`config.mk`:
```
export PLATFORM = ihp-sg13g2
export DESIGN_NAME = multi_push_packer
export DESIGN_NICKNAME = d
export VERILOG_FILES = /design/src/rtl/multi_push_packer.sv
export SDC_FILE = /design/constraint.sdc
export NUM_CORES = 1
export LEC_CHECK = 0
export BUFFER_PORTS_ARGS = -buffer_cell sg13g2_buf_1
export CAP_MARGIN = 20
export CORE_UTILIZATION = 35
export CTS_CLUSTER_DIAMETER = 50
export DETAILED_ROUTE_END_ITERATION = 12
export GPL_ROUTABILITY_DRIVEN = 0
export GPL_TIMING_DRIVEN = 0
export MAX_ROUTING_LAYER = Metal4
export PLACE_DENSITY = 0.61
export SLEW_MARGIN = 10
export SYNTH_ARGS = -nofsm -noshare
export SYNTH_HDL_FRONTEND = slang
export SYNTH_SLANG_ARGS = --single-unit
```
`constraint.sdc`:
```
create_clock -name clk -period 2.6 [get_ports clk]
set_input_delay 0.13 -clock clk [delete_from_list [all_inputs] [get_ports clk]]
set_output_delay 0.13 -clock clk [all_outputs]
set_load 0.05 [all_outputs]
```
`src/rtl/multi_push_packer.sv`:
```
// multi_push_packer
//   Upstream feeder for the multi-push sync FIFO. Takes a group of up to M
//   sparse-valid lanes per handshake, compacts the valid lanes (lowest lane
//   first) into the FIFO's dense, thermometer-coded push vector, and never
//   pushes more entries than the FIFO reports as free. Lanes that do not fit
//   are parked in a hold buffer and drained, in order, on later cycles.
//
// Configuration macro:
//   MULTI_PUSH_PACKER_BYPASS_EN
//     defined   : an accepted group may push in its accept cycle.
//     undefined : push/datain come only from the hold registers. Every group
//                 sits in hold for at least one cycle.
//
// Ports:
//   clk, rst      clock, asynchronous active-high reset
//   in_valid      per-lane valid of the offered group (may be sparse)
//   in_data       per-lane payload
//   in_ready      group accepted when in_ready & |in_valid
//   clear         synchronous flush of the hold buffer
//   push          FIFO push vector, thermometer coded
//   datain        FIFO push data, slot k = k-th oldest pending lane
//   full          FIFO full flag
//   almost_full   FIFO almost-full flags, bit i means free slots <= i
//   pending_cnt   number of entries currently in the hold buffer
module multi_push_packer #(
  parameter type T = logic [7:0],
  parameter int  M = 4
) (
  input  logic                   clk,
  input  logic                   rst,
  input  logic [M-1:0]           in_valid,
  input  T                       in_data [M],
  output logic                   in_ready,
  input  logic                   clear,
  output logic [M-1:0]           push,
  output T                       datain [M],
  input  logic                   full,
  input  logic [M-1:1]           almost_full,
  output logic [$clog2(M+1)-1:0] pending_cnt
);

  localparam int CW = $clog2(M+1);

  // Registered state
  logic          ready_q;
  logic [CW-1:0] hold_cnt;
  T              hold [M];

  // Combinational intermediates
  logic [CW-1:0] free;
  logic          fire;
  logic [CW-1:0] grp_cnt;
  T              grp [M];
  logic [CW-1:0] cand_cnt;
  T              cand [M];
  logic [CW-1:0] n;
  logic [CW-1:0] hold_cnt_next;
  T              hold_next [M];

  // in_ready depends only on registered state plus clear; the FIFO flags
  // never feed it, so there is no combinational loop back through the FIFO.
  assign in_ready    = ready_q & (hold_cnt == '0) & ~clear;
  assign fire        = in_ready & (|in_valid);
  assign pending_cnt = hold_cnt;

  // Free slots: the lowest asserted almost_full bit is the tightest bound,
  // so scan downward and let the smallest index win.
  always_comb begin
    free = CW'(M);
    if (full) begin
      free = '0;
    end else begin
      for (int i = M-1; i >= 1; i--) begin
        if (almost_full[i]) free = CW'(i);
      end
    end
  end

  // Compact the valid lanes of the offered group into grp[0..grp_cnt-1];
  // unused slots are zero so later shifts never pull in stale payload.
  always_comb begin
    grp_cnt = '0;
    for (int k = 0; k < M; k++) grp[k] = '0;
    for (int k = 0; k < M; k++) begin
      if (in_valid[k]) begin
        for (int j = 0; j < M; j++) begin
          if (grp_cnt == CW'(j)) grp[j] = in_data[k];
        end
        grp_cnt = grp_cnt + CW'(1);
      end
    end
  end

  // Candidate entries for this cycle's push. The hold buffer always has
  // priority; with bypass enabled an empty hold lets a freshly accepted
  // group go straight to the FIFO.
  always_comb begin
    cand_cnt = hold_cnt;
    for (int k = 0; k < M; k++) cand[k] = hold[k];
`ifdef MULTI_PUSH_PACKER_BYPASS_EN
    if (hold_cnt == '0) begin
      cand_cnt = fire ? grp_cnt : '0;
      for (int k = 0; k < M; k++) cand[k] = fire ? grp[k] : '0;
    end
`endif
  end

  // Push count: limited by free space; a clear cycle pushes nothing so it
  // cannot race the FIFO's own flush.
  always_comb begin
    if (clear) begin
      n = '0;
    end else if (cand_cnt < free) begin
      n = cand_cnt;
    end else begin
      n = free;
    end
  end

  // Thermometer push vector and data; slots beyond the push count read zero.
  always_comb begin
    for (int k = 0; k < M; k++) begin
      push[k]   = (CW'(k) < n);
      datain[k] = (CW'(k) < n) ? cand[k] : '0;
    end
  end

  // Next hold contents: the unpushed tail of the candidates slides down to
  // slot 0, keeping arrival order. Without bypass, an accepted group is
  // parked whole (hold is empty whenever a group can fire).
  always_comb begin
    hold_cnt_next = cand_cnt - n;
    for (int k = 0; k < M; k++) begin
      hold_next[k] = '0;
      for (int j = 0; j < M; j++) begin
        if (int'(n) + k == j) hold_next[k] = cand[j];
      end
    end
`ifndef MULTI_PUSH_PACKER_BYPASS_EN
    if (fire) begin
      hold_cnt_next = grp_cnt;
      for (int k = 0; k < M; k++) hold_next[k] = grp[k];
    end
`endif
    if (clear) begin
      hold_cnt_next = '0;
      for (int k = 0; k < M; k++) hold_next[k] = '0;
    end
  end

  // State registers. ready_q holds in_ready low until the first edge after
  // reset release.
  always_ff @(posedge clk or posedge rst) begin
    if (rst) begin
      ready_q  <= 1'b0;
      hold_cnt <= '0;
      for (int k = 0; k < M; k++) hold[k] <= '0;
    end else begin
      ready_q  <= 1'b1;
      hold_cnt <= hold_cnt_next;
      for (int k = 0; k < M; k++) hold[k] <= hold_next[k];
    end
  end

endmodule
```
# Word level (Yosys, flattened, before mapping)
# Cells that the tools add are included.
# op_classes
addsub	7
magnitude_cmp	5
n_eq_ne	25
mux	50
bitwise_logic	4
n_reduce_logical	9
# ops
op	n
8-bit 2-to-1 mux	33
32-bit 2-to-1 mux	5
32-bit logical NOT	4
32-bit by 2-bit == test with 1-bit output, second input constant	3
32-bit by 3-bit == test with 1-bit output, second input constant	3
3-bit 2-to-1 mux	11
3-bit by 2-bit == test with 1-bit output, second input constant	7
4-bit by 2-bit == test with 1-bit output, second input constant	3
3-bit logical NOT	4
3-bit by 1-bit adder with 3-bit output, second input constant	3
3-bit by 1-bit == test with 1-bit output, second input constant	3
3-bit by 2-bit adder with 4-bit output, second input constant	2
3-bit == test, second input constant	2
1-bit by 3-bit less-than comparator with 1-bit output, first input constant	2
2-bit by 3-bit less-than comparator with 1-bit output, first input constant	2
6-bit by 3-bit != test with 1-bit output, second input constant	1
5-bit by 3-bit != test with 1-bit output, second input constant	1
3-bit by 1-bit adder with 4-bit output, second input constant	1
4-bit by 3-bit != test with 1-bit output, second input constant	1
4-bit OR reduction	1
1-bit AND	3
3-bit less-than comparator	1
3-bit != test, second input constant	1
3-bit subtractor	1
2 further kinds	2
# word_totals
ff_bits	36
inputBits	43
out_inout_bits	40
word_cells	106

# Depth between registers and ports, before layout
# Gate-level depths: netlist (run 1).
# depth
depth_word	15
depth_mapped	10
mapped_depth_nobuf	7

# Worst setup path before layout (run 1)
# Ideal clock, no wire load.
# synth_timing
kind	reg-to-output
from	reg hold_cnt[2] (netlist: pending_cnt[2])
to	out datain[10] in the netlist's numbering
t_arrival_ns	1.764
required_ns	2.470
setup_slack_ns	0.706
stages_incl_launch_ff	9
path_buffers	2
cell_sequence	dfrbpq_1 inv_1 or2_1 buf_2 nor2b_1 inv_1 o21ai_1 buf_2 and2_1
# synth_lines
item	line_no	rtl
start: declaration	46	logic [CW-1:0] hold_cnt;
start signal: assignment	160	hold_cnt <= hold_cnt_next;
end: declaration	36	output T datain [M],

==> out/metrics.yaml, run 1 <==
status: "finished, final reports clean"
drt-pass1-iter-count: 4
drive_gt1_share_pct: 6.07
cts.sinks: 36
ioPinCount: 83
critPathArrivalTime_ns: 2.08
insertion_delay_ns: 0.23
clk_root_buffer_cell: "buf_4"
rsz0062_at_grt: "false"
wirelength_metal2_um: 7430
metal4_length_um: 611
slowest_stage: "dfrbpq_1"
cpPeakStageDelay_ns: 0.24
ys_seq_elements: 36
crit_path_start_kind: "flop"
timing.hold.ws_ns: 0.134
period_needed_ns: 2.21
dp.final_hpwl_um: 12500
synth_cell_type_count: 33
yosysTopAreaCell: "dfrbpq_1"
die_y_um: 159
viasPerCell: 6.13
crit_top_cell: "buf_1"
netlist_instances: 406
cellPowerDensity_nw_per_um2: 222
ys_seq_area_share_pct: 32.6
cts_max_level: 3
ir_drop_mv: 9.06
multi_input_area_um2: 3080
cts_setup_buffers: 0
critical_path_class: "flop to primary output"
synth.top_cell.area_share_pct: 32.6
rows: 32
routed_wl_um: 14700
vias: 3230
drc_errors: 0
grt_use_total_pct: 10.8
seq_area_um2: 1760
critPathRequiredTime_ns: 2.47
hold_path.class: "primary input to flop"
max_slew_margin_pct: 81.3
cts_resized: 0
grt_pass1_wl_um: 22700
coreArea_um2: 15000
start_util_pct: 36.2
fin_skew_ns: 0.00499
antenna_found_initial: 0
tightest_slew_ns: 0.470
port_buffers: 78
reg2reg_slack_ns: 0.79
end_kind: "primary output"
synth_commonest_cells: "50 x inv_1, 42 x and2_1, 39 x nor2_1"
grt_max_degree: 9
hold_viol: 0
avgSynthCellArea_um2: 13.3
fmax_ghz: 0.452
yosys_most_used_dff: "dfrbpq_1"
die_w_um: 159
finalCritPeriodShare_pct: 85.1
syn_area_um2: 5420
diodes: 0
clkTransAtPathRegs_ns: 0.04
syn2layout_area_growth_pct: 17.3
ctsHoldBuffers: 0
leakage_nw: 557
overflow: 0
nets: 568
fillCellCount: 988
max-clock-path-buffers: 2
maxCapViolCount: 0
wl_per_cell_um: 27.9
fanout_violations: 0
metal3_length_um: 6650
syn-num-nets: 449
die_area_um2: 25400
cts-buffers-inserted: 9
synth_most_common_cell: "inv_1"
first_global_vias: 3382
setup_violations: 0
place_inst: 514
cts_tree: "done"
setup_tns_ns: 0
path_cells: "inv_1, or2_1, buf_2, a221oi_1, nor2_1, buf_4, buf_1, o21ai_1, buf_2, buf_1, and2_1, buf_1"
final_cells: 527
drv_slew: 0
crit_fanout: 8
drtIter0Drc: 143
ant_nets: 0
taps: 0
synthTopCellsByArea: "dfrbpq_1 33%, mux2_1 7.4%, and2_1 7.0%, o21ai_1 6.4%, a21o_1 5.6%"
ys_warn_count: 1
layer usage:
layer   part of all wire, %  vias up  global-route usage (%)
Metal5                    0        -                       -
Metal1                    -     1655                       -
Metal2                   51     1476                    19.9
Metal4                  4.2        0                       0
Metal3                   45       99                    12.2
report_power, final:
part	switching, mW	internal, mW
clock network	0.137	0.131
logic	0.186	0.126
registers	0.0191	0.811
total	0.343	1.07
worst max-delay path: cells and delay by family, from the launching register on:
kind / cells / cell delay, ns
buf+inv: 7 / 0.95
compound gates: 2 / 0.35
simple gates: 3 / 0.34
flops: 1 / 0.24
flip-flops by register name (all words and copies together) (netlist names):
| name | flops |
|---|---|
| pending_cnt | 3 |
| cand | 32 |
| ready_q | 1 |
cells by family after synthesis:
family	share of synthesized area, %
xor+xnor	1.61
simple gates	25.0
compound gates	22.9
buf+inv	10.5
flops	32.6
other cells	0.134
mux	7.37
metrics by stage:
stage / total power, mW / instance area [um2] / utilization, % / worst slack [ns]
after global routing: 1.48 / 6350 / 42.4 / 0.209
after CTS: 1.41 / 6350 / 42.4 / 0.383
after global placement: 1.13 / 5980 / 39.9 / 0.950
after floorplan: 1.05 / 5420 / - / 0.706
after detailed placement: 1.15 / 6200 / 41.4 / 0.611
final: 1.41 / 6350 / 42.4 / 0.388
final cells by class:
class                   instances  share of cell area, %
clock buffers                   9                   2.06
clock inverters                 4                  0.343
tie cells                       1                  0.114
plain buffers                  30                   4.65
flip-flops and latches         36                   27.8
multi-input cells             289                   48.5
repair buffers                108                   12.3
inverters                      50                   4.28
worst paths after layout:
check,from,end,depth (start not counted)
max,pending_cnt[2]$_DFF_PP0_,datain[15],12
min,in_data[5],cand[5]$_DFFE_PP0P_,3
max reg2reg,pending_cnt[1]$_DFF_PP0_,cand[18]$_DFFE_PP0P_,11
min reg2reg,cand[20]$_DFFE_PP0P_,cand[20]$_DFFE_PP0P_,2
max in group asynchronous,rst,ready_q$_DFF_PP0_,4
min in group asynchronous,rst,cand[9]$_DFFE_PP0P_,2
placed cells by master (no fill, tap or decap):
cell	instances
mux2_1	22
nor3_2	3
a21oi_1	4
or2_1	3
buf_2	9
nor4_2	1
nand4_1	1
a21o_1	24
or4_1	1
nor3_1	16
a221oi_1	17
buf_8	2
a21oi_2	1
nand3_1	1
inv_1	54
nor2_1	39
or3_1	1
nand2b_2	1
dfrbpq_1	36
o21ai_1	38
nand2_1	16
nand2_2	1
nor2_2	1
buf_1	123
and2_1	42
nor2b_1	4
nand2b_1	9
buf_4	13
xnor2_1	5
xor2_1	1
a22oi_1	27
tiehi	1
nand3b_1	10
(Power assumes the default switching activity.)
==> run 2, diff against run 1 <==
--- a/config.mk
+++ b/config.mk
@@ -10,7 +10,6 @@
 export CORE_UTILIZATION = 35
 export CTS_CLUSTER_DIAMETER = 50
 export DETAILED_ROUTE_END_ITERATION = 12
-export GPL_ROUTABILITY_DRIVEN = 0
 export GPL_TIMING_DRIVEN = 0
 export MAX_ROUTING_LAYER = Metal4
 export PLACE_DENSITY = 0.61
==> constraint.sdc (replaced) <==
create_clock -name clk -period 2.6 [get_ports clk]
set_input_delay 0.52 -clock clk [delete_from_list [all_inputs] [get_ports clk]]
set_output_delay 0.52 -clock clk [all_outputs]
set_load 0.05 [all_outputs]
==> run 2 against run 1 <==
Routed wire length is 0.30% higher. Non-clock buffer count did not move. Global-route usage about the same. Register-to-register slack improved by 0.06 ns. Power is 0.15% higher. Flip-flop and latch count unchanged. Cell count is the same. Sequential power hardly changed. Final area increased by 1.3%. Fmax fell by 11%. Die area is the same. Largest cell class unchanged.
==> out/metrics.yaml, run 2 (synthesis gave the netlist of run 1 again) <==
final_common_cell: "buf_1"
cts_max_level: 3
final_util_pct: 43.0
hold_viol: 0
taps: 0
setup_violations: 0
crit_family: "buffers and inverters"
fanout_violations: 0
first_global_vias: 3393
finalCritPeriodShare_pct: 95.6
finalInstanceArea_um2: 6440
crit_fanout: 8
rsz0062_at_grt: "false"
cts_tree: "done"
wl_per_cell_um: 28.0
ant_nets: 0
overflow: 0
grt_max_degree: 9
fin_skew_ns: 0.00431
layout_common_cells: "104 x buf_1, 54 x inv_1, 42 x and2_1, 39 x nor2_1, 38 x o21ai_1"
grt_pass1_wl_um: 22700
crit_path_start_kind: "primary input"
status: "finished, final reports clean"
drc_errors: 0
hold_path.class: "flop to flop"
ioPinCount: 83
cts-buffers-inserted: 9
clk_root_buffer_cell: "buf_4"
period_needed_ns: 2.49
final_cells: 527
insertion_delay_ns: 0.23
place_inst: 514
cellPowerDensity_nw_per_um2: 219
port_buffers: 78
clkTransAtPathRegs_ns: 0.04
path_cells: "buf_1, or2_1, or2_1, buf_2, a221oi_1, nor2_1, buf_4, buf_4, o21ai_1, buf_2, buf_4, and2_1, buf_2"
drv_slew: 0
cts.sinks: 36
max_slew_margin_pct: 81.3
end_kind: "primary output"
maxCapViolCount: 0
die_area_um2: 25400
start_util_pct: 36.2
leakage_nw: 556
fillCellCount: 980
ir_drop_mv: 8.08
nets: 568
max-clock-path-buffers: 2
drt-pass1-iter-count: 4
largest_reg_flops: 32
diodes: 0
critPathArrivalTime_ns: 1.97
tightest_slew_ns: 0.470
drtIter0Drc: 140
place_area_um2: 6200
syn2layout_area_growth_pct: 18.9
fmax_ghz: 0.402
viasPerCell: 6.09
dp.final_hpwl_um: 12500
vias: 3211
coreArea_um2: 15000
drive_gt1_share_pct: 9.87
place.gp.congestion: 0.633
slowest_stage: "a221oi_1"
path_buf_inv: 7
critical_path_class: "primary input to primary output"
routed_wl_um: 14700
cpPeakStageDelay_ns: 0.18
grt_use_total_pct: 10.8
die_w_um: 159
rows: 32
die_y_um: 159
critPathRequiredTime_ns: 2.08
antenna_found_initial: 0
## run 2: cell count changes in the layout (fill, tap and decap cells not counted)
cell	before	now
buf_1	123	104
buf_2	9	20
buf_4	13	21
nor3_1	16	15
nor3_2	3	4
## run 2: area by class of cell
type | instances | area (um2) | share of cell area [%]
Clock inverter | 4 | 21.8 | 0.338
Tie cell | 1 | 7.26 | 0.113
Sequential cell | 36 | 1760 | 27.4
Multi-Input combinational cell | 289 | 3090 | 47.9
Inverter | 50 | 272 | 4.23
Timing Repair Buffer | 108 | 862 | 13.4
Clock buffer | 9 | 131 | 2.03
Buffer | 30 | 296 | 4.59
## run 2: worst paths after layout
path	from	endpoint	slack (ns)	depth (start not counted)
setup / recovery	almost_full[2]	datain[8]	0.11	13
hold / removal	cand[20]$_DFFE_PP0P_	cand[20]$_DFFE_PP0P_	0.32	2
setup reg to reg	pending_cnt[0]$_DFF_PP0_	cand[26]$_DFFE_PP0P_	0.85	11
hold reg to reg	cand[20]$_DFFE_PP0P_	cand[20]$_DFFE_PP0P_	0.32	2
max in group asynchronous	rst	ready_q$_DFF_PP0_	1.46	4
min in group asynchronous	rst	cand[9]$_DFFE_PP0P_	0.55	2
## run 2: what timing repair did
item                                    4_1_cts  5_1_grt
setup buffers                                 0        0
endpoints found under the setup margin       15       17
hold buffers                                  0        0
pin swaps                                     0        1
resized for setup                            10       18
## run 2: metal layers
layer	track usage (%)	share of wire, %	up-vias	wire, um
Metal2	19.9	51	1469	7520
Metal1	-	-	1655	-
Metal5	-	0	-	0
Metal3	12.2	45	87	6660
Metal4	0	3.8	0	555
## run 2: where the power goes
group	switching (mW)	internal [mW]
clock	0.137	0.131
sequential	0.0187	0.811
combinational	0.186	0.128
## run 2: stage by stage
stage | total power, mW | worst slack [ns] | TNS, ns | hold slack, ns
finish | 1.41 | 0.114 | 0 | 0.323
global route | 1.48 | 0.000861 | 0 | 0.340
CTS | 1.41 | 0.00806 | 0 | 0.321
detailed placement | 1.15 | -0.169 | -1.73 | 0.308
global placement | 1.13 | 0.170 | 0 | 0.305
floorplan | 1.05 | 0.136 | 0 | 0.287
## run 2: worst min-delay path: cells and delay by family (launching register included)
| kind | cells | cell delay, ns |
|---|---|---|
| compound gates | 1 | 0.06 |
| buf+inv | 1 | 0.05 |
| flops | 1 | 0.18 |
